This run uses the IHP SG13G2 PDK with a modified .lib file. The gates' delay, capacitance and power values were changed, so the results differ from those of the original IHP SG13G2. The other PDK files (.lef, .gds, wire RC) are unchanged.

**src/rtl/dmem_pkg.sv**
```systemverilog
// Shared definitions for the data-memory arbiter: memOp encodings,
// arbiter state encoding and the op legality check.
package dmem_pkg;

  // Load encodings
  localparam logic [2:0] M_LB  = 3'd0;
  localparam logic [2:0] M_LH  = 3'd1;
  localparam logic [2:0] M_LW  = 3'd2;
  localparam logic [2:0] M_LBU = 3'd4;
  localparam logic [2:0] M_LHU = 3'd5;

  // Store aliases share the signed-load encodings
  localparam logic [2:0] M_SB = M_LB;
  localparam logic [2:0] M_SH = M_LH;
  localparam logic [2:0] M_SW = M_LW;

  typedef enum logic [1:0] {
    IDLE   = 2'd0,
    ACCESS = 2'd1,
    RESP   = 2'd2
  } arb_state_t;

  // Stores accept byte/half/word only; loads additionally accept unsigned forms.
  function automatic logic op_legal(input logic [2:0] op, input logic we);
    logic ok;
    ok = 1'b0;
    if (we) begin
      ok = (op == M_SB) || (op == M_SH) || (op == M_SW);
    end else begin
      ok = (op == M_LB) || (op == M_LH) || (op == M_LW) ||
           (op == M_LBU) || (op == M_LHU);
    end
    return ok;
  endfunction

endpackage

```
**src/rtl/dmem_arbiter_if.sv**
```systemverilog
// Requester-side bus of the data-memory arbiter: per-port request fields
// plus the shared response.
interface dmem_arbiter_if #(
  parameter int NREQ = 2,
  parameter int AW   = 32,
  parameter int DW   = 32
);
  logic [NREQ-1:0] req;
  logic [NREQ-1:0] we;
  logic [AW-1:0]   addr  [NREQ];
  logic [DW-1:0]   wdata [NREQ];
  logic [2:0]      op    [NREQ];
  logic [NREQ-1:0] gnt;
  logic [NREQ-1:0] rvalid;
  logic [DW-1:0]   rdata;
  logic            rerr;

  modport master (
    output req, we, addr, wdata, op,
    input  gnt, rvalid, rdata, rerr
  );

  modport slave (
    input  req, we, addr, wdata, op,
    output gnt, rvalid, rdata, rerr
  );
endinterface

```
**src/rtl/dmem_arb_pick.sv**
```systemverilog
// Combinational winner pick: scans requesters starting at ptr and returns
// the first asserted one as a one-hot vector (zero when nobody requests).
// The wrap of ptr+k relies on NREQ being a power of two.
module dmem_arb_pick #(
  parameter int NREQ = 2,
  parameter int PW   = 1
) (
  input  logic [NREQ-1:0] req,
  input  logic [PW-1:0]   ptr,
  output logic [NREQ-1:0] win
);

  logic [PW-1:0] idx;

  // First asserted request at or after ptr wins
  always_comb begin
    win = '0;
    idx = '0;
    for (int k = 0; k < NREQ; k++) begin
      idx = ptr + PW'(k);
      if (win == '0 && req[idx]) begin
        win[idx] = 1'b1;
      end
    end
  end

endmodule

```
**src/rtl/dmem_arbiter.sv**
```systemverilog
// Two-requester arbiter and single-access sequencer for the data memory.
// IDLE/RESP arbitrate, ACCESS holds the latched request on the mem_* registers
// for one memory edge, RESP returns data or acknowledge to the owner.
// Build option: DMEM_ARB_RR_EN selects round-robin arbitration; when undefined,
// port 0 has fixed priority and no pointer register exists.
module dmem_arbiter
  import dmem_pkg::*;
#(
  parameter int NREQ = 2,
  parameter int AW   = 32,
  parameter int DW   = 32
) (
  input  logic          clk,
  input  logic          rst_n,
  dmem_arbiter_if.slave bus,
  output logic [AW-1:0] mem_addr,
  output logic [DW-1:0] mem_din,
  output logic [2:0]    mem_op,
  output logic          mem_we,
  input  logic [DW-1:0] mem_dout
);

  localparam int PW = (NREQ > 1) ? $clog2(NREQ) : 1;

  localparam logic [1:0] ST_IDLE   = IDLE;
  localparam logic [1:0] ST_ACCESS = ACCESS;
  localparam logic [1:0] ST_RESP   = RESP;

  logic [1:0]      state;
  logic [PW-1:0]   owner;
  logic [PW-1:0]   ptr;
  logic [PW-1:0]   win_idx;
  logic [NREQ-1:0] win;
  logic            arb_slot;
  logic            lat_we;
  logic            lat_legal;

  assign arb_slot = (state == ST_IDLE) || (state == ST_RESP);

  dmem_arb_pick #(
    .NREQ(NREQ),
    .PW  (PW)
  ) u_pick (
    .req(bus.req),
    .ptr(ptr),
    .win(win)
  );

  // Grant is only offered in an arbitration slot and never while reset is held
  assign bus.gnt = (arb_slot && rst_n) ? win : '0;

  // Encode the one-hot winner to a port index
  always_comb begin
    win_idx = '0;
    for (int i = 0; i < NREQ; i++) begin
      if (win[i]) win_idx = PW'(i);
    end
  end

`ifdef DMEM_ARB_RR_EN
  // Round-robin pointer: the port after the latest winner gets priority
  always_ff @(posedge clk or negedge rst_n) begin
    if (!rst_n) begin
      ptr <= '0;
    end else if (arb_slot && (|win)) begin
      ptr <= win_idx + 1'b1;
    end
  end
`else
  // Fixed priority: scanning always starts at port 0
  assign ptr = '0;
`endif

  // Sequencer FSM and request latch onto the registered memory inputs
  always_ff @(posedge clk or negedge rst_n) begin
    if (!rst_n) begin
      state     <= ST_IDLE;
      owner     <= '0;
      lat_we    <= 1'b0;
      lat_legal <= 1'b1;
      mem_addr  <= '0;
      mem_din   <= '0;
      mem_op    <= M_LW;
      mem_we    <= 1'b0;
    end else begin
      case (state)
        ST_IDLE, ST_RESP: begin
          if (|win) begin
            mem_addr  <= bus.addr[win_idx];
            mem_din   <= bus.wdata[win_idx];
            mem_op    <= bus.op[win_idx];
            mem_we    <= bus.we[win_idx] && op_legal(bus.op[win_idx], bus.we[win_idx]);
            lat_we    <= bus.we[win_idx];
            lat_legal <= op_legal(bus.op[win_idx], bus.we[win_idx]);
            owner     <= win_idx;
            state     <= ST_ACCESS;
          end else begin
            mem_we <= 1'b0;
            state  <= ST_IDLE;
          end
        end
        ST_ACCESS: begin
          // Write completes on this edge; the memory is idle during RESP
          mem_we <= 1'b0;
          state  <= ST_RESP;
        end
        default: begin
          mem_we <= 1'b0;
          state  <= ST_IDLE;
        end
      endcase
    end
  end

  // Response mux: only active in RESP, stores and illegal ops return zero data
  always_comb begin
    bus.rvalid = '0;
    bus.rdata  = '0;
    bus.rerr   = 1'b0;
    if (state == ST_RESP) begin
      bus.rvalid[owner] = 1'b1;
      bus.rerr          = !lat_legal;
      bus.rdata         = (lat_we || !lat_legal) ? '0 : mem_dout;
    end
  end

endmodule
```
**src/flat_wrapper.sv**
```systemverilog
// flat-port wrapper written by rule: the top's interface ports become plain ports
module dmem_arbiter_flat import dmem_pkg::*;
#(
  parameter int NREQ = 2,
  parameter int AW   = 32,
  parameter int DW   = 32
)
  (clk, rst_n, mem_addr, mem_din, mem_op, mem_we, mem_dout, bus_req, bus_we, bus_addr, bus_wdata, bus_op, bus_gnt, bus_rvalid, bus_rdata, bus_rerr);
  dmem_arbiter_if #(.NREQ(NREQ), .AW(AW), .DW(DW)) bus_i ();
  input  logic clk;
  input  logic rst_n;
  output logic [AW-1:0] mem_addr;
  output logic [DW-1:0] mem_din;
  output logic [2:0] mem_op;
  output logic mem_we;
  input  logic [DW-1:0] mem_dout;
  input wire logic [$bits(bus_i.req)-1:0] bus_req;
  input wire logic [$bits(bus_i.we)-1:0] bus_we;
  input wire logic [$bits(bus_i.addr)-1:0] bus_addr;
  input wire logic [$bits(bus_i.wdata)-1:0] bus_wdata;
  input wire logic [$bits(bus_i.op)-1:0] bus_op;
  output wire logic [$bits(bus_i.gnt)-1:0] bus_gnt;
  output wire logic [$bits(bus_i.rvalid)-1:0] bus_rvalid;
  output wire logic [$bits(bus_i.rdata)-1:0] bus_rdata;
  output wire logic [$bits(bus_i.rerr)-1:0] bus_rerr;
  assign bus_i.req = bus_req;
  assign bus_i.we = bus_we;
  assign bus_i.addr = {>>{bus_addr}};
  assign bus_i.wdata = {>>{bus_wdata}};
  assign bus_i.op = {>>{bus_op}};
  assign bus_gnt = bus_i.gnt;
  assign bus_rvalid = bus_i.rvalid;
  assign bus_rdata = bus_i.rdata;
  assign bus_rerr = bus_i.rerr;
  dmem_arbiter #(.NREQ(NREQ), .AW(AW), .DW(DW)) u_core (.clk(clk), .rst_n(rst_n), .bus(bus_i), .mem_addr(mem_addr), .mem_din(mem_din), .mem_op(mem_op), .mem_we(mem_we), .mem_dout(mem_dout));
endmodule
```
**config.mk**
```make
export PLATFORM = ihp-sg13g2
export DESIGN_NAME = dmem_arbiter_flat
export DESIGN_NICKNAME = d
export VERILOG_FILES = /design/src/rtl/dmem_pkg.sv /design/src/rtl/dmem_arbiter_if.sv /design/src/rtl/dmem_arb_pick.sv /design/src/rtl/dmem_arbiter.sv /design/src/flat_wrapper.sv
export SDC_FILE = /design/constraint.sdc
export NUM_CORES = 1
export LEC_CHECK = 0
export ABC_AREA = 1
export BUFFER_PORTS_ARGS = -buffer_cell sg13g2_buf_4
export CAP_MARGIN = 20
export CORE_UTILIZATION = 40
export DETAILED_ROUTE_END_ITERATION = 8
export LIB_FILES = /design/modified/sg13g2_stdcell_typ_1p20V_25C.lib
export PLACE_DENSITY = 0.74
export SLEW_MARGIN = 20
export SYNTH_ARGS = -nofsm -noshare
export SYNTH_HDL_FRONTEND = slang
export SYNTH_HIERARCHICAL = 1
export SYNTH_SLANG_ARGS = --single-unit
```
**constraint.sdc**
```tcl
create_clock -name clk -period 1.09 [get_ports clk]
set_input_delay 0.0545 -clock clk [delete_from_list [all_inputs] [get_ports clk]]
set_output_delay 0.0545 -clock clk [all_outputs]
set_load 0.03 [all_outputs]
```
**ihp-sg13g2_excerpts/config.mk**
```make
# From ihp-sg13g2/config.mk (excerpt)
# A value set with ?= is a default, which the design's own settings replace.
export DONT_USE_CELLS += \
sg13g2_lgcp_1 \
sg13g2_sighold \
sg13g2_slgcp_1 \
sg13g2_dfrbp_2
export IO_PLACER_V ?= Metal2
export IO_PLACER_H ?= Metal3
export CORE_MARGIN ?= 17.5
export PLACE_DENSITY ?= 0.65
export MIN_ROUTING_LAYER    ?= Metal2
export MAX_ROUTING_LAYER    ?= Metal5
```
**ihp-sg13g2_excerpts/tech.lef**
```lef
# From ihp-sg13g2/lef/sg13g2_tech.lef (excerpt)
LAYER Metal2
  TYPE ROUTING ;
  DIRECTION VERTICAL ;
  PITCH 0.48 ;
  WIDTH 0.20 ;
END Metal2
LAYER Metal3
  TYPE ROUTING ;
  DIRECTION HORIZONTAL ;
  PITCH 0.42 ;
  WIDTH 0.20 ;
END Metal3
LAYER Metal4
  TYPE ROUTING ;
  DIRECTION VERTICAL ;
  PITCH 0.48 ;
  WIDTH 0.20 ;
END Metal4
LAYER Metal5
  TYPE ROUTING ;
  DIRECTION HORIZONTAL ;
  PITCH 0.42 ;
  WIDTH 0.20 ;
END Metal5
# From ihp-sg13g2/lef/sg13g2_stdcell.lef (excerpt)
SITE CoreSite
  CLASS CORE ;
  SIZE 0.48 BY 3.78 ;
END CoreSite
```
**ihp-sg13g2_excerpts/setRC.tcl**
```tcl
# From ihp-sg13g2/setRC.tcl (excerpt)
# kohm/um and pF/um, for estimates until the routed wires are extracted.
set_layer_rc -layer Metal2 -resistance 2.53519E-03 -capacitance 1.69121E-04
set_layer_rc -layer Metal3 -resistance 1.54329E-03 -capacitance 1.82832E-04
set_layer_rc -layer Metal4 -resistance 6.31424E-04 -capacitance 1.66454E-04
set_layer_rc -layer Metal5 -resistance 6.84051E-04 -capacitance 8.57431E-05
set_wire_rc -signal -resistance 2.07259E-03 -capacitance 1.73072E-04
set_wire_rc -clock -resistance 2.48603E-03 -capacitance 1.44812E-04
```
**ihp-sg13g2_excerpts/modified/cells.lib**
```liberty
/* modified .lib: these are not the original PDK's values */
/* Excerpt of the modified library that the flow read. Cells: for some kinds of gate, the type with
   the most total area after synthesis of the first run. Some cells of the worst setup path after
   synthesis of the first run are included. Delay tables are given for some arcs of that path, cut
   to the rows and columns near its slews and loads. Further tables are examples, with their first
   few index points only. Everything else is left out. */
/* /design/modified/sg13g2_stdcell_typ_1p20V_25C.lib (modified) */
library (sg13g2_stdcell_typ_1p20V_25C) {
  delay_model : table_lookup;
  capacitive_load_unit (1,pf);
  leakage_power_unit : "1pW";
  time_unit : "1ns";
  voltage_unit : "1V";
  nom_voltage : 1.2;
  power_lut_template (POWER_7x7ds1) {
    variable_1 : input_transition_time;
    variable_2 : total_output_net_capacitance;
  }
  lu_table_template (TIMING_DELAY_7x7ds1) {
    variable_1 : input_net_transition;
    variable_2 : total_output_net_capacitance;
  }
  power_lut_template (passive_POWER_7x1ds1) {
    variable_1 : input_transition_time;
  }
  cell (sg13g2_a21oi_1) {
    area : 9.072;
    cell_leakage_power : 209.493;
    pin (Y) {
      direction : "output";
      function : "!((A1*A2)+B1)";
      timing () {
        related_pin : "A1";
        timing_sense : negative_unate;
        timing_type : combinational;
        cell_rise (TIMING_DELAY_7x7ds1) {
          index_1 ("0.0186, 0.0966, 0.174");
          index_2 ("0.001, 0.0234, 0.039");
          values ( \
            "0.045972, 0.175129, 0.263361", \
            "0.0711948, 0.206939, 0.295587", \
            "0.0850019, 0.233683, 0.323459" \
          );
        }
      }
    }
    pin (A1) {
      direction : "input";
      capacitance : 0.00289336;
      rise_capacitance : 0.00286648;
      fall_capacitance : 0.00292024;
    }
    pin (A2) {
      direction : "input";
      capacitance : 0.00292751;
      rise_capacitance : 0.00297199;
      fall_capacitance : 0.00288303;
    }
    pin (B1) {
      direction : "input";
      capacitance : 0.00276316;
      rise_capacitance : 0.00283085;
      fall_capacitance : 0.00269548;
    }
  }
  cell (sg13g2_buf_2) {
    area : 9.072;
    pin (X) {
      direction : "output";
      function : "A";
      timing () {
        related_pin : "A";
        timing_sense : positive_unate;
        timing_type : combinational;
        cell_fall (TIMING_DELAY_7x7ds1) {
          index_1 ("0.0186, 0.0966, 0.174");
          index_2 ("0.001, 0.0468");
          values ( \
            "0.0671525, 0.134825", \
            "0.107062, 0.176164", \
            "0.1333, 0.204498" \
          );
        }
      }
    }
    pin (A) {
      direction : "input";
      capacitance : 0.00303834;
      rise_capacitance : 0.00308908;
      fall_capacitance : 0.0029876;
    }
  }
  cell (sg13g2_buf_8) {
    area : 23.5872;
    cell_leakage_power : 852.009;
    pin (X) {
      direction : "output";
      function : "A";
    }
    pin (A) {
      direction : "input";
      capacitance : 0.0099363;
      rise_capacitance : 0.0101023;
      fall_capacitance : 0.00977036;
    }
  }
  cell (sg13g2_dfrbpq_1) {
    area : 48.9888;
    cell_leakage_power : 934.244;
    pin (Q) {
      direction : "output";
      function : "IQ";
      timing () {
        related_pin : "CLK";
        timing_sense : non_unate;
        timing_type : rising_edge;
        cell_fall (TIMING_DELAY_7x7ds1) {
          index_1 ("0.0186, 0.0966");
          index_2 ("0.001, 0.0234, 0.039");
          values ( \
            "0.149656, 0.202844, 0.236419", \
            "0.186137, 0.239447, 0.273155" \
          );
        }
      }
    }
    pin (CLK) {
      direction : "input";
      capacitance : 0.00301895;
      rise_capacitance : 0.00323659;
      fall_capacitance : 0.00276504;
      internal_power () {
        rise_power (passive_POWER_7x1ds1) {
          index_1 ("0.0186, 0.0966, 0.174");
          values ( \
            "0.0141399, 0.0136454, 0.0136792" \
          );
        }
      }
    }
    pin (D) {
      direction : "input";
      capacitance : 0.00154739;
      rise_capacitance : 0.00153639;
      fall_capacitance : 0.00155839;
    }
    pin (RESET_B) {
      direction : "input";
      capacitance : 0.00554446;
      rise_capacitance : 0.00555528;
      fall_capacitance : 0.00553543;
    }
    ff (IQ,IQN) {
      clear : "RESET_B'";
      clocked_on : "CLK";
      next_state : "D";
    }
  }
  cell (sg13g2_inv_1) {
    area : 5.4432;
    cell_leakage_power : 105.215;
    pin (Y) {
      direction : "output";
      function : "!(A)";
      timing () {
        related_pin : "A";
        timing_sense : negative_unate;
        timing_type : combinational;
        cell_rise (TIMING_DELAY_7x7ds1) {
          index_1 ("0.0186, 0.0966, 0.174");
          index_2 ("0.001, 0.0234, 0.039");
          values ( \
            "0.0193308, 0.0798031, 0.120449", \
            "0.0374434, 0.119736, 0.162001", \
            "0.0464917, 0.151368, 0.198563" \
          );
        }
      }
    }
    pin (A) {
      direction : "input";
      capacitance : 0.00344094;
      rise_capacitance : 0.00350304;
      fall_capacitance : 0.00337885;
    }
  }
  cell (sg13g2_mux2_1) {
    area : 18.144;
    cell_leakage_power : 495.141;
    pin (X) {
      direction : "output";
      function : "(!S*A0)+(S*A1)";
      timing () {
        related_pin : "A0";
        timing_sense : positive_unate;
        timing_type : combinational;
        cell_rise (TIMING_DELAY_7x7ds1) {
          index_1 ("0.0186, 0.0966, 0.174");
          index_2 ("0.001, 0.0234, 0.039");
          values ( \
            "0.0521009, 0.0986729, 0.127947", \
            "0.0755211, 0.122313, 0.15165", \
            "0.0914583, 0.138839, 0.16827" \
          );
        }
      }
    }
    pin (A0) {
      direction : "input";
      capacitance : 0.00239127;
      rise_capacitance : 0.00242779;
      fall_capacitance : 0.00235475;
    }
    pin (A1) {
      direction : "input";
      capacitance : 0.00248076;
      rise_capacitance : 0.00251713;
      fall_capacitance : 0.0024444;
    }
    pin (S) {
      direction : "input";
      capacitance : 0.00434327;
      rise_capacitance : 0.00438307;
      fall_capacitance : 0.00430347;
    }
  }
  cell (sg13g2_nand2_1) {
    area : 7.2576;
    pin (Y) {
      direction : "output";
      function : "!(A*B)";
      timing () {
        related_pin : "A";
        timing_sense : negative_unate;
        timing_type : combinational;
        cell_fall (TIMING_DELAY_7x7ds1) {
          index_1 ("0.0186, 0.0966");
          index_2 ("0.001, 0.0234");
          values ( \
            "0.0192956, 0.0794509", \
            "0.033876, 0.105983" \
          );
        }
      }
    }
    pin (A) {
      direction : "input";
      capacitance : 0.00331882;
      rise_capacitance : 0.00336679;
      fall_capacitance : 0.00327085;
    }
    pin (B) {
      direction : "input";
      capacitance : 0.00342484;
      rise_capacitance : 0.00356043;
      fall_capacitance : 0.00328923;
    }
  }
  cell (sg13g2_nand2b_1) {
    area : 9.072;
    cell_leakage_power : 245.66;
    pin (Y) {
      direction : "output";
      function : "!(!A_N*B)";
      internal_power () {
        related_pin : "B";
        rise_power (POWER_7x7ds1) {
          index_1 ("0.0186, 0.0966, 0.174");
          index_2 ("0.001, 0.0234");
          values ( \
            "0.0023019, 0.00247442", \
            "0.0021389, 0.0023258", \
            "0.00228581, 0.00225782" \
          );
        }
      }
    }
    pin (A_N) {
      direction : "input";
      capacitance : 0.00257851;
      rise_capacitance : 0.00261291;
      fall_capacitance : 0.0025441;
    }
    pin (B) {
      direction : "input";
      capacitance : 0.00347918;
      rise_capacitance : 0.00361527;
      fall_capacitance : 0.0033431;
    }
  }
  cell (sg13g2_nor2_1) {
    area : 7.2576;
    cell_leakage_power : 111.117;
    pin (Y) {
      direction : "output";
      function : "!(A+B)";
    }
    pin (A) {
      direction : "input";
      capacitance : 0.00261498;
      rise_capacitance : 0.00259047;
      fall_capacitance : 0.00263949;
    }
    pin (B) {
      direction : "input";
      capacitance : 0.00251039;
      rise_capacitance : 0.00257378;
      fall_capacitance : 0.00244699;
    }
  }
  cell (sg13g2_nor3_1) {
    area : 9.072;
    pin (Y) {
      direction : "output";
      function : "!(A+B+C)";
      timing () {
        related_pin : "B";
        timing_sense : negative_unate;
        timing_type : combinational;
        cell_rise (TIMING_DELAY_7x7ds1) {
          index_1 ("0.0186, 0.0966");
          index_2 ("0.0234, 0.039");
          values ( \
            "0.251253, 0.378444", \
            "0.277971, 0.405504" \
          );
        }
      }
    }
    pin (A) {
      direction : "input";
      capacitance : 0.00258944;
      rise_capacitance : 0.00255431;
      fall_capacitance : 0.00262457;
    }
    pin (B) {
      direction : "input";
      capacitance : 0.00259914;
      rise_capacitance : 0.00259088;
      fall_capacitance : 0.00260742;
    }
    pin (C) {
      direction : "input";
      capacitance : 0.00249293;
      rise_capacitance : 0.00255951;
      fall_capacitance : 0.00242635;
    }
  }
  cell (sg13g2_o21ai_1) {
    area : 9.072;
    cell_leakage_power : 262.145;
    pin (Y) {
      direction : "output";
      function : "!((A1+A2)*B1)";
      timing () {
        related_pin : "A1";
        timing_sense : negative_unate;
        timing_type : combinational;
        cell_rise (TIMING_DELAY_7x7ds1) {
          index_1 ("0.0186, 0.0966");
          index_2 ("0.001, 0.0234");
          values ( \
            "0.0568153, 0.190083", \
            "0.0810461, 0.217627" \
          );
        }
      }
      internal_power () {
        related_pin : "B1";
        rise_power (POWER_7x7ds1) {
          index_1 ("0.0186, 0.0966");
          index_2 ("0.001, 0.0234");
          values ( \
            "0.00182971, 0.00238457", \
            "0.00166401, 0.00212956" \
          );
        }
      }
    }
    pin (A1) {
      direction : "input";
      capacitance : 0.00354013;
      rise_capacitance : 0.00363739;
      fall_capacitance : 0.00344287;
    }
    pin (A2) {
      direction : "input";
      capacitance : 0.00350763;
      rise_capacitance : 0.00370392;
      fall_capacitance : 0.00331134;
    }
    pin (B1) {
      direction : "input";
      capacitance : 0.00337011;
      rise_capacitance : 0.0034646;
      fall_capacitance : 0.00327562;
    }
  }
  cell (sg13g2_tielo) {
    area : 7.2576;
    cell_leakage_power : 68.8391;
    pin (L_LO) {
      direction : "output";
      function : "0";
    }
  }
}
```
Results with the modified .lib:
The excerpt's cells in the synthesized netlist of the first run
Cells by type: dfrbpq_1 (number 73, area of all instances 3576.2 sq um); nand2b_1 (number 66, area of all instances 598.8 sq um); o21ai_1 (number 66, area of all instances 598.8 sq um); a21oi_1 (number 65, area of all instances 589.7 sq um); nor2_1 (number 73, area of all instances 529.8 sq um); buf_8 (number 13, area of all instances 306.6 sq um); nor3_1 (number 32, area of all instances 290.3 sq um); inv_1 (number 40, area of all instances 217.7 sq um); nand2_1 (number 22, area of all instances 159.7 sq um); buf_2 (number 12, area of all instances 108.9 sq um); mux2_1 (number 1, area of all instances 18.1 sq um); tielo (number 1, area of all instances 7.3 sq um); other types (7) (number 19, area of all instances 215.9 sq um); total (number 483, area of all instances 7217.7 sq um).

Worst setup path after synthesis of the first run, arc by arc
Ideal clock, no wire load.

Kind: reg-to-output. Launch clock arrival: 0.0000 ns.

Arc by arc: dfrbpq_1 (arc CLK to Q, edge in and out rise to fall, input slew 0.0000 ns, load capacitance 0.0034 pF, arc delay 0.1466 ns); inv_1 (arc A to Y, edge in and out fall to rise, input slew 0.0207 ns, load capacitance 0.0158 pF, arc delay 0.0603 ns); nand2_1 (arc A to Y, edge in and out rise to fall, input slew 0.0671 ns, load capacitance 0.0220 pF, arc delay 0.0917 ns); buf_2 (arc A to X, edge in and out fall to fall, input slew 0.0875 ns, load capacitance 0.0261 pF, arc delay 0.1402 ns); nor3_1 (arc B to Y, edge in and out fall to rise, input slew 0.0588 ns, load capacitance 0.0300 pF, arc delay 0.3189 ns).

Arrival: 0.7577 ns. Data required time: 1.0355 ns. Path slack: 0.2778 ns.

Results with the modified .lib:
==> results of run 1 <==
==> logic make-up (layout without fill, tap and decap cells) <==
logic type,count (synthesis),after routing,synth area share
and+or+nand+nor,199,199,0.227
muxes,1,1,0.00251
DFF,73,73,0.495
buffers and inverters,78,579,0.109
AOI/OAI and AO/OA,131,131,0.165
other,1,1,0.00101
==> Yosys cell counts <==
| cell | n | area [um2] |
|---|---|---|
| o21ai_1 | 66 | 599 |
| inv_2 | 2 | 14.5 |
| inv_1 | 40 | 218 |
| buf_8 | 13 | 307 |
| mux2_1 | 1 | 18.1 |
| dfrbpq_1 | 73 | 3580 |
| nand2_2 | 4 | 43.5 |
| nor3_1 | 32 | 290 |
| tielo | 1 | 7.26 |
| nor2_1 | 73 | 530 |
| nand2_1 | 22 | 160 |
| buf_2 | 12 | 109 |
| nor2b_1 | 1 | 9.07 |
| buf_1 | 7 | 50.8 |
| a21oi_1 | 65 | 590 |
| buf_16 | 1 | 45.4 |
| buf_4 | 3 | 43.5 |
| nand3_1 | 1 | 9.07 |
| nand2b_1 | 66 | 599 |
==> power by group through the flow <==
stage | Combinational (mW) | Sequential, mW | Clock [mW]
final | 4.43 | 5.84 | 2.35
after global routing | 4.66 | 5.88 | 2.48
after CTS | 4.09 | 5.82 | 2.36
after detailed placement | 3.22 | 5.86 | 0
after global placement | 3.17 | 5.84 | 0
after floorplan | 1.04 | 6.34 | 0
==> layout make-up <==
class                      instances  area, um2  area share
clock buffer                      24        455      0.0304
sequential                        73       3580       0.239
multi-input combinational        331       3070       0.205
tie                                1       7.26    0.000485
timing repair buffer             513       7610       0.509
inverter                          42        240      0.0160
==> layer usage <==
| metal | wire length, um | vias up | track usage |
|---|---|---|---|
| Metal1 | - | 2629 | - |
| Metal2 | 15700 | 2461 | 0.332 |
| Metal3 | 11000 | 193 | 0.173 |
| Metal4 | 1340 | 0 | 0.00637 |
| Metal5 | 0 | - | 0 |
==> per-stage QoR <==
step | setup TNS [ns] | cells
2_1_floorplan | 0 | 483
4_1_cts | -3.06 | 978
5_1_grt | -6.38 | 984
3_5_place_dp | 0 | 806
3_3_place_gp | 0 | 805
6_report | -3.85 | 984
==> sequential cells by signal, summed over array words and instances (netlist names) <==
name / flops
u_core/state: 2
u_core/mem_op: 3
u_core/lat_we: 1
u_core/mem_din: 32
u_core/mem_we: 1
u_core/mem_addr: 32
u_core/owner: 1
u_core/lat_legal: 1
==> final timing paths <==
kind | to | slack (ns) | depth (start not counted)
worst min-delay path | u_core/state[0] | 0.11 | 6
max in group asynchronous | u_core/mem_addr[24] | 0.39 | 4
min in group asynchronous | u_core/mem_addr[29] | 0.32 | 2
worst max register to register | u_core/mem_addr[27] | 0.07 | 8
worst max-delay path | bus_rdata[30] | -0.16 | 6
worst min register to register | u_core/state[1] | 0.26 | 1
==> worst max-delay path, delay by kind of cell (launching register included) <==
kind,cells,cell delay (ns)
buffers and inverters,4,0.43
DFF,1,0.20
and+or+nand+nor,2,0.18
==> what timing repair did <==
item,4_1_cts,5_1_grt
hold buffers,140,0
endpoints found under the hold margin,76,0
setup buffers,8,6
cloned,0,0
setup endpoints to repair,34,87
resized for setup,64,42
pin swaps,8,8
==> flow_summary.ini, run 1 <==
[global_routing]
first_global_vias = 5237
grtUsageTotal = 0.123
grt_pass1_wl_um = 39100
grt_max_degree = 17
overflow = 0
antenna_found_initial = 0

[job]
max_cap_violations = 0

[outcome]
failed_checks = fanout limit, setup timing
status = finished, violations left

[layout]
nets = 1151
final_common_cell = buf_4
fillers = 538
area_growth_pct = 107
utilization = 0.844
final_area_um2 = 15000
drive_gt1_frac = 0.399
final_cell_mix = buf_4 (268), dlygate4sd3_1 (140), dfrbpq_1 (71)
n_antenna_cell = 0

[route]
dr.pass1.iters = 4
drt-initial-drc-count = 374
routed_wl_um = 28100
antenna_left = 0
vias = 5283
viasPerCell = 5.37
drc = 0
avgRoutedWirePerCell_um = 28.5

[clocking]
htree_levels = 4
cts_tree = built
cts_root_buf = buf_4
cts_sinks = 73
cts_buffers = 17
clock_path_buffers = 2
clk_latency_ns = 0.39
path_clk_slew_ns = 0.04

[place]
place_area_um2 = 11400
dpl.hpwl_um = 18300
dp_slack_ns = 0.0174
gp_congestion = 0.575
io_buffers = 276

[pwr]
swShare = 0.232
powerDensity_nw_per_um2 = 843
leakage_nw = 511
p_int_mw = 9.70
share_seq_of_total_power = 0.462
fin_total_pwr_mw = 12.6
peakVddDrop_v = 0.0201
switching_power_mw = 2.92
comb_power_share = 0.351
clkPwrFrac = 0.186

[sta]
slew_viol_final = 0
final.period_utilization = 1.15
fin_skew_ns = 0.00306
setup_viol = 35
fmax_mhz = 798
worst_slack_ns = -0.164
period_minus_slack_ns = 1.25
drv_fanout = 1
hold_violations = 0
relSlewSlack = 0.909
hold_ws_ns = 0.115
rsz0062_at_grt = true
worst_pin_slew_ns = 0.229

[setup_path]
path_cells = inv_4, nand2_2, buf_2, buf_8, nor3_1, buf_4
max_stage_delay_ns = 0.20
arrival_ns = 1.20
worstPathRequired_ns = 1.04
cp_max_fo = 5
criticalPathCategory = flop to output port
worstReg2RegStart = u_core/state[0]
startpoint_type = flop
cp-startpoint = u_core/state[0]
worstSetupEndpointType = output port
worst_path_max_delay_cell = dfrbpq_2

[floorplan]
start_util = 0.407
dieArea_um2 = 28700
row_count = 35
die_y_um = 169
fp.coreArea_um2 = 17700
fp.dieW_um = 169
nWellTaps = 0
pin_count = 277

[hold_path]
min_from = bus_req[0]
hold_class = input pin to flop

[synthesis]
yosysSeqAreaShare = 0.495
syn_area_per_cell_um2 = 14.9
ys_ff_latch = 73
syn_area_um2 = 7220
synthDistinctLibCells = 19
yosysWarningCount = 5
synth_nets = 655
syn_inst = 483
Note: power is estimated with default switching activity, not from simulation.
==> inputs of run 2 (changes only) <==
- CELL_PAD_IN_SITES_DETAIL_PLACEMENT: unset -> 0
- CELL_PAD_IN_SITES_GLOBAL_PLACEMENT: unset -> 1
- CORE_UTILIZATION: 40 -> 35
- PLACE_DENSITY: 0.74 -> unset
- PLACE_DENSITY_LB_ADDON: unset -> 0.1
Results with the modified .lib:
==> run 2 against run 1 <==
  * The flow still finishes with violations (fanout limit, setup timing)
  * Largest cell class unchanged
  * Flip-flop and latch count did not move
  * Sequential share of layout area fell by 0.38 points
  * First-iteration DRC count down 31%
  * Combinational power shrank 3%
  * Largest power group unchanged
  * Sequential power about the same
  * Clock skew shrank 0.00061 ns
==> flow_summary.ini, run 2 (synthesis results as in run 1) <==
[pwr]
switching_power_mw = 3.02
powerDensity_nw_per_um2 = 924
comb_power_share = 0.305
fin_total_pwr_mw = 14.1
swShare = 0.215
peakVddDrop_v = 0.0298
clkPwrFrac = 0.281
leakage_nw = 657
share_seq_of_total_power = 0.414
p_int_mw = 11.0

[sta]
hold_violations = 0
fin_skew_ns = 0.00245
fmax_mhz = 874
setup_viol = 22
worst_slack_ns = -0.0542
worst_pin_slew_ns = 0.286
relSlewSlack = 0.886
period_minus_slack_ns = 1.14
final.period_utilization = 1.05
rsz0062_at_grt = true
slew_viol_final = 0
drv_fanout = 1

[clocking]
cts_sinks = 73
htree_levels = 4
clk_latency_ns = 0.35
cts_tree = built
cts_buffers = 17
cts_root_buf = buf_8
clock_path_buffers = 2
path_clk_slew_ns = 0.03

[hold_path]
min_from = bus_req[0]
hold_class = input pin to flop
min_path_cells = 6

[place]
dpl.hpwl_um = 18300
dp_slack_ns = 0.0725
io_buffers = 276
gp_congestion = 0.554

[layout]
top_regs = u_core/mem_addr (32), u_core/mem_din (32), u_core/mem_op (3)
final_cell_mix = buf_4 (263), dlygate4sd3_1 (138), nor2_1 (73)
n_antenna_cell = 0
final_common_cell = buf_4
area_growth_pct = 111
drive_gt1_frac = 0.405
nets = 1135

[setup_path]
cp-startpoint = u_core/state[0]
worst_path_max_delay_cell = buf_4
path_cells = inv_2, nand2_2, buf_8, buf_16, nor3_1, buf_4
worstSetupEndpointType = output port
startpoint_type = flop
worstReg2RegStart = u_core/state[0]
worstPathRequired_ns = 1.04
criticalPathCategory = flop to output port
arrival_ns = 1.09
reg2regPathDepth = 8
cp_max_fo = 8
max_stage_delay_ns = 0.18

[floorplan]
die_y_um = 179
fp.dieW_um = 179
dieArea_um2 = 31900
nWellTaps = 0
fp.coreArea_um2 = 20000
pin_count = 277
row_count = 37
start_util = 0.361

[outcome]
status = finished, violations left
failed_checks = fanout limit, setup timing

[job]
max_cap_violations = 0

[route]
vias = 4896
antenna_left = 0
drt-initial-drc-count = 257
viasPerCell = 5.06
dr.pass1.iters = 4
routed_wl_um = 24800
avgRoutedWirePerCell_um = 25.6
drc = 0

[global_routing]
overflow = 0
antenna_found_initial = 0
grt_max_degree = 17
grt_pass1_wl_um = 36400
first_global_vias = 5107
grtUsageTotal = 0.101
## run 2: changes by cell type in the layout (fill, tap and decap cells not counted), moves of 3 or more
cell	delta
buf_1	-15
buf_16	+15
buf_4	-5
buf_8	-9
nor2_1	+3
nor2_2	-3
## run 2: worst paths after layout
check / endpoint / slack, ns
setup / recovery: bus_rdata[22] / -0.05
hold / removal: u_core/lat_legal / 0.02
setup reg to reg: u_core/mem_din[19] / 0.08
hold reg to reg: u_core/state[1] / 0.25
max in group asynchronous: u_core/mem_addr[0] / 0.30
min in group asynchronous: u_core/mem_din[13] / 0.35
## run 2: cell type report
cell class              count  area (um2)
repair buffers            497        7510
fillers                   787        4800
flip-flops and latches     73        3580
multi-input cells         331        3060
clock buffers              24         813
inverters                  42         238
tie cells                   1        7.26
## run 2: power by group through the flow
stage	clock network [mW]	registers, mW	logic (mW)
2_1_floorplan	0	6.34	1.04
3_3_place_gp	0	5.83	3.27
6_report	3.94	5.82	4.29
5_1_grt	4.09	5.87	4.54
4_1_cts	4.00	5.82	4.16
3_5_place_dp	0	5.84	3.31
## run 2: worst max-delay path, delay by kind of cell (launching register included)
family | cells | cell delay (ns)
and+or+nand+nor | 2 | 0.19
DFF | 1 | 0.17
buffers and inverters | 4 | 0.39
## run 2: what timing repair did
| action | 4_1_cts | 5_1_grt |
|---|---|---|
| cloned | 0 | 0 |
| pin swaps | 9 | 13 |
| gates resized for setup | 58 | 21 |
| setup buffers | 5 | 4 |
| hold endpoints to repair | 74 | 1 |
| setup endpoints to repair | 31 | 57 |
| hold buffers | 138 | 1 |
## run 2: per-layer routing
layer | vias to the layer above | track usage | wire length, um | part of all wire
Metal5 | - | 0 | 0 | 0
Metal4 | 0 | 0 | 321 | 0.013
Metal3 | 78 | 0.151 | 10200 | 0.41
Metal2 | 2228 | 0.266 | 14300 | 0.58
Metal1 | 2590 | - | - | -
## run 2: stage by stage
stage	instances	hold WS [ns]	TNS, ns	cell area [um2]	util
floorplan	483	0.149	0	7220	-
global placement	796	0.232	0	11400	0.572
detailed placement	797	0.237	0	11400	0.572
CTS	964	0.00160	-0.868	15000	0.751
global route	968	0.0335	-2.21	15200	0.760
finish	968	0.0232	-0.480	15200	0.760
==> inputs of run 3 (changes only) <==
- ABC_AREA: 1 -> unset
Results with the modified .lib:
==> run 3 against run 2 <==
  * The run ends with hold timing, fanout limit, setup timing unresolved
  * Cell count fell by 4.3%
  * Sequential share of layout area rose by 0.43 points
  * Synthesized cell count fell by 8.9%
  * Sequential power barely moved
  * Hold slack got worse by 0.047 ns
  * Setup slack got worse by 0.025 ns
  * Via count fell by 4.1%
  * Synthesized area fell by 4.7%
  * Utilization rose by 2.5 points
  * Largest cell class unchanged
  * Highest routed layer unchanged
==> flow_summary.ini, run 3 <==
[floorplan]
die_y_um = 175
fp.dieW_um = 175
start_util = 0.362
row_count = 36
dieArea_um2 = 30700
pin_count = 277
nWellTaps = 0
fp.coreArea_um2 = 19000

[layout]
top_regs = u_core/mem_addr (32), u_core/mem_din (32), u_core/mem_op (3)
nets = 1093
final_common_cell = buf_4
fillers = 752
n_antenna_cell = 0
area_growth_pct = 117
drive_gt1_frac = 0.395
final_cell_mix = buf_4 (251), dlygate4sd3_1 (134), and2_1 (93)

[sta]
fin_skew_ns = 0.00335
hold_ws_ns = -0.0242
fin_tns_setup_ns = -2.24
final.period_utilization = 1.07
worst_slack_ns = -0.0794
drv_fanout = 1
period_minus_slack_ns = 1.17
fmax_mhz = 855
rsz0062_at_grt = true
relSlewSlack = 0.885
hold_violations = 1
worst_pin_slew_ns = 0.290
setup_viol = 32
slew_viol_final = 0

[outcome]
failed_checks = hold timing, fanout limit, setup timing
status = finished, violations left

[global_routing]
grtUsageTotal = 0.110
grt_max_degree = 17
first_global_vias = 4900
overflow = 0
antenna_found_initial = 0
grt_pass1_wl_um = 37500

[synthesis]
syn_inst = 440
ys.flop_type = dfrbpq_1
yosys.area.top_type = dfrbpq_1
yosys.area.top_type_share = 0.520
synth.top_cells.by_area = dfrbpq_1 (52%), and2_1 (14%), o21ai_1 (9.4%)
synthDistinctLibCells = 21
ys_ff_latch = 73
synth_commonest_cells = and2_1 (104), dfrbpq_1 (73), o21ai_1 (71)
yosysSeqAreaShare = 0.520
yosysWarningCount = 5
synth.most_common_cell = and2_1
syn_area_um2 = 6880
syn_area_per_cell_um2 = 15.6

[setup_path]
r2r-end = u_core/mem_we
cp-endpoint = bus_rdata[30]
reg2regPathDepth = 4
startpoint_type = flop
worstPathRequired_ns = 1.04
worstSetupEndpointType = output port
arrival_ns = 1.11
rrSetupSlack_ns = -0.01
cp-startpoint = u_core/state[0]
cp_max_fo = 8
worstReg2RegStart = u_core/state[0]
criticalPathCategory = flop to output port

[place]
gp_congestion = 0.565
dp_slack_ns = 0.0506
dpl.hpwl_um = 18700
io_buffers = 276

[route]
route.metal4.wl_um = 378
vias = 4693
antenna_left = 0
avgRoutedWirePerCell_um = 27.1
top_layer = Metal4
drc = 0
drt-initial-drc-count = 224
dr.pass1.iters = 4
routed_wl_um = 25100
wl_metal2_um = 14900
viasPerCell = 5.07
wl_metal3_um = 9740

[pwr]
clkPwrFrac = 0.296
powerDensity_nw_per_um2 = 894
peakVddDrop_v = 0.0293
switching_power_mw = 2.70
comb_power_share = 0.269
swShare = 0.203
p_int_mw = 10.6
share_seq_of_total_power = 0.434
leakage_nw = 618

[hold_path]
hold_class = input pin to flop

[clocking]
cts_sinks = 73
cts_buffers = 17
path_clk_slew_ns = 0.03
cts_tree = built
cts_root_buf = buf_8
htree_levels = 4
clk_latency_ns = 0.34
clock_path_buffers = 2

[job]
max_cap_violations = 0
==> run 3: cell count changes in the layout (fill, tap and decap cells not counted), sizes merged, moves of 5 or more <==
cell,previous run,this run
and2,0,104
inv,42,7
nand2,26,69
nand2b,66,1
nor2,73,3
nor3,32,1
o21ai,66,71
==> run 3: cell families after synthesis <==
| kind of cell | Yosys count | share of synthesized area |
|---|---|---|
| buffers and inverters | 40 | 0.0641 |
| and+or+nand+nor | 184 | 0.225 |
| other | 1 | 0.00106 |
| DFF | 73 | 0.520 |
| muxes | 1 | 0.00264 |
| AOI/OAI and AO/OA | 141 | 0.187 |
==> run 3: final cells by class <==
cell class              instances  area, um2  share of cell area
flip-flops and latches         73       3580               0.240
tie cells                       2       14.5            0.000973
repair buffers                494       7590               0.509
clock buffers                  24        813              0.0545
multi-input cells             326       2880               0.193
inverters                       7       49.0             0.00328
==> run 3: critical path, cell delays in order, from the launching register on <==
cell      delay [ns]
dfrbpq_2        0.20
inv_4           0.03
nand2_2         0.04
nor3_2          0.09
buf_8           0.14
buf_8           0.10
and2_1          0.09
buf_8           0.09
==> run 3: metal layers <==
metal,vias to the layer above,global-route usage
Metal1,2483,-
Metal2,2133,0.307
Metal3,77,0.151
Metal4,0,0
Metal5,-,0
==> run 3: timing repair <==
item                                    in CTS  in global routing
setup buffers                                2                  2
pin swaps                                   30                  4
endpoints found under the setup margin      32                 86
hold buffers                               135                  0
endpoints found under the hold margin       71                  0
resized for setup                           50                 24
==> run 3: how the worst min path moves through the flow <==
| stage | startpoint | to | cells after the start |
|---|---|---|---|
| 4_1_cts | bus_op[4] | u_core/mem_op[1] | 4 |
| 3_5_place_dp | u_core/state[1] | u_core/state[1] | 1 |
| 6_report | bus_addr[9] | u_core/mem_addr[9] | 4 |
| 5_1_grt | bus_addr[9] | u_core/mem_addr[9] | 4 |
| 2_1_floorplan | rst_n | u_core/lat_legal | 0 |
| 3_3_place_gp | u_core/mem_din[22] | u_core/mem_din[22] | 2 |
==> run 3: power by group through the flow <==
stage                     Sequential, mW  Combinational [mW]  Clock, mW
after floorplan                     6.25               0.758          0
after global placement              5.81                2.86          0
after detailed placement            5.83                2.89          0
after CTS                           5.79                3.53       4.00
after global routing                5.84                3.78       4.13
final                               5.79                3.59       3.95
==> run 3: through the flow <==
| step | cell area (um2) | power, mW | util | instances |
|---|---|---|---|---|
| after floorplan | 6890 | 7.00 | - | 441 |
| after global placement | 11400 | 8.67 | 0.598 | 764 |
| after detailed placement | 11400 | 8.72 | 0.598 | 765 |
| after CTS | 14800 | 13.3 | 0.780 | 926 |
| after global routing | 14900 | 13.8 | 0.785 | 926 |
| final | 14900 | 13.3 | 0.785 | 926 |
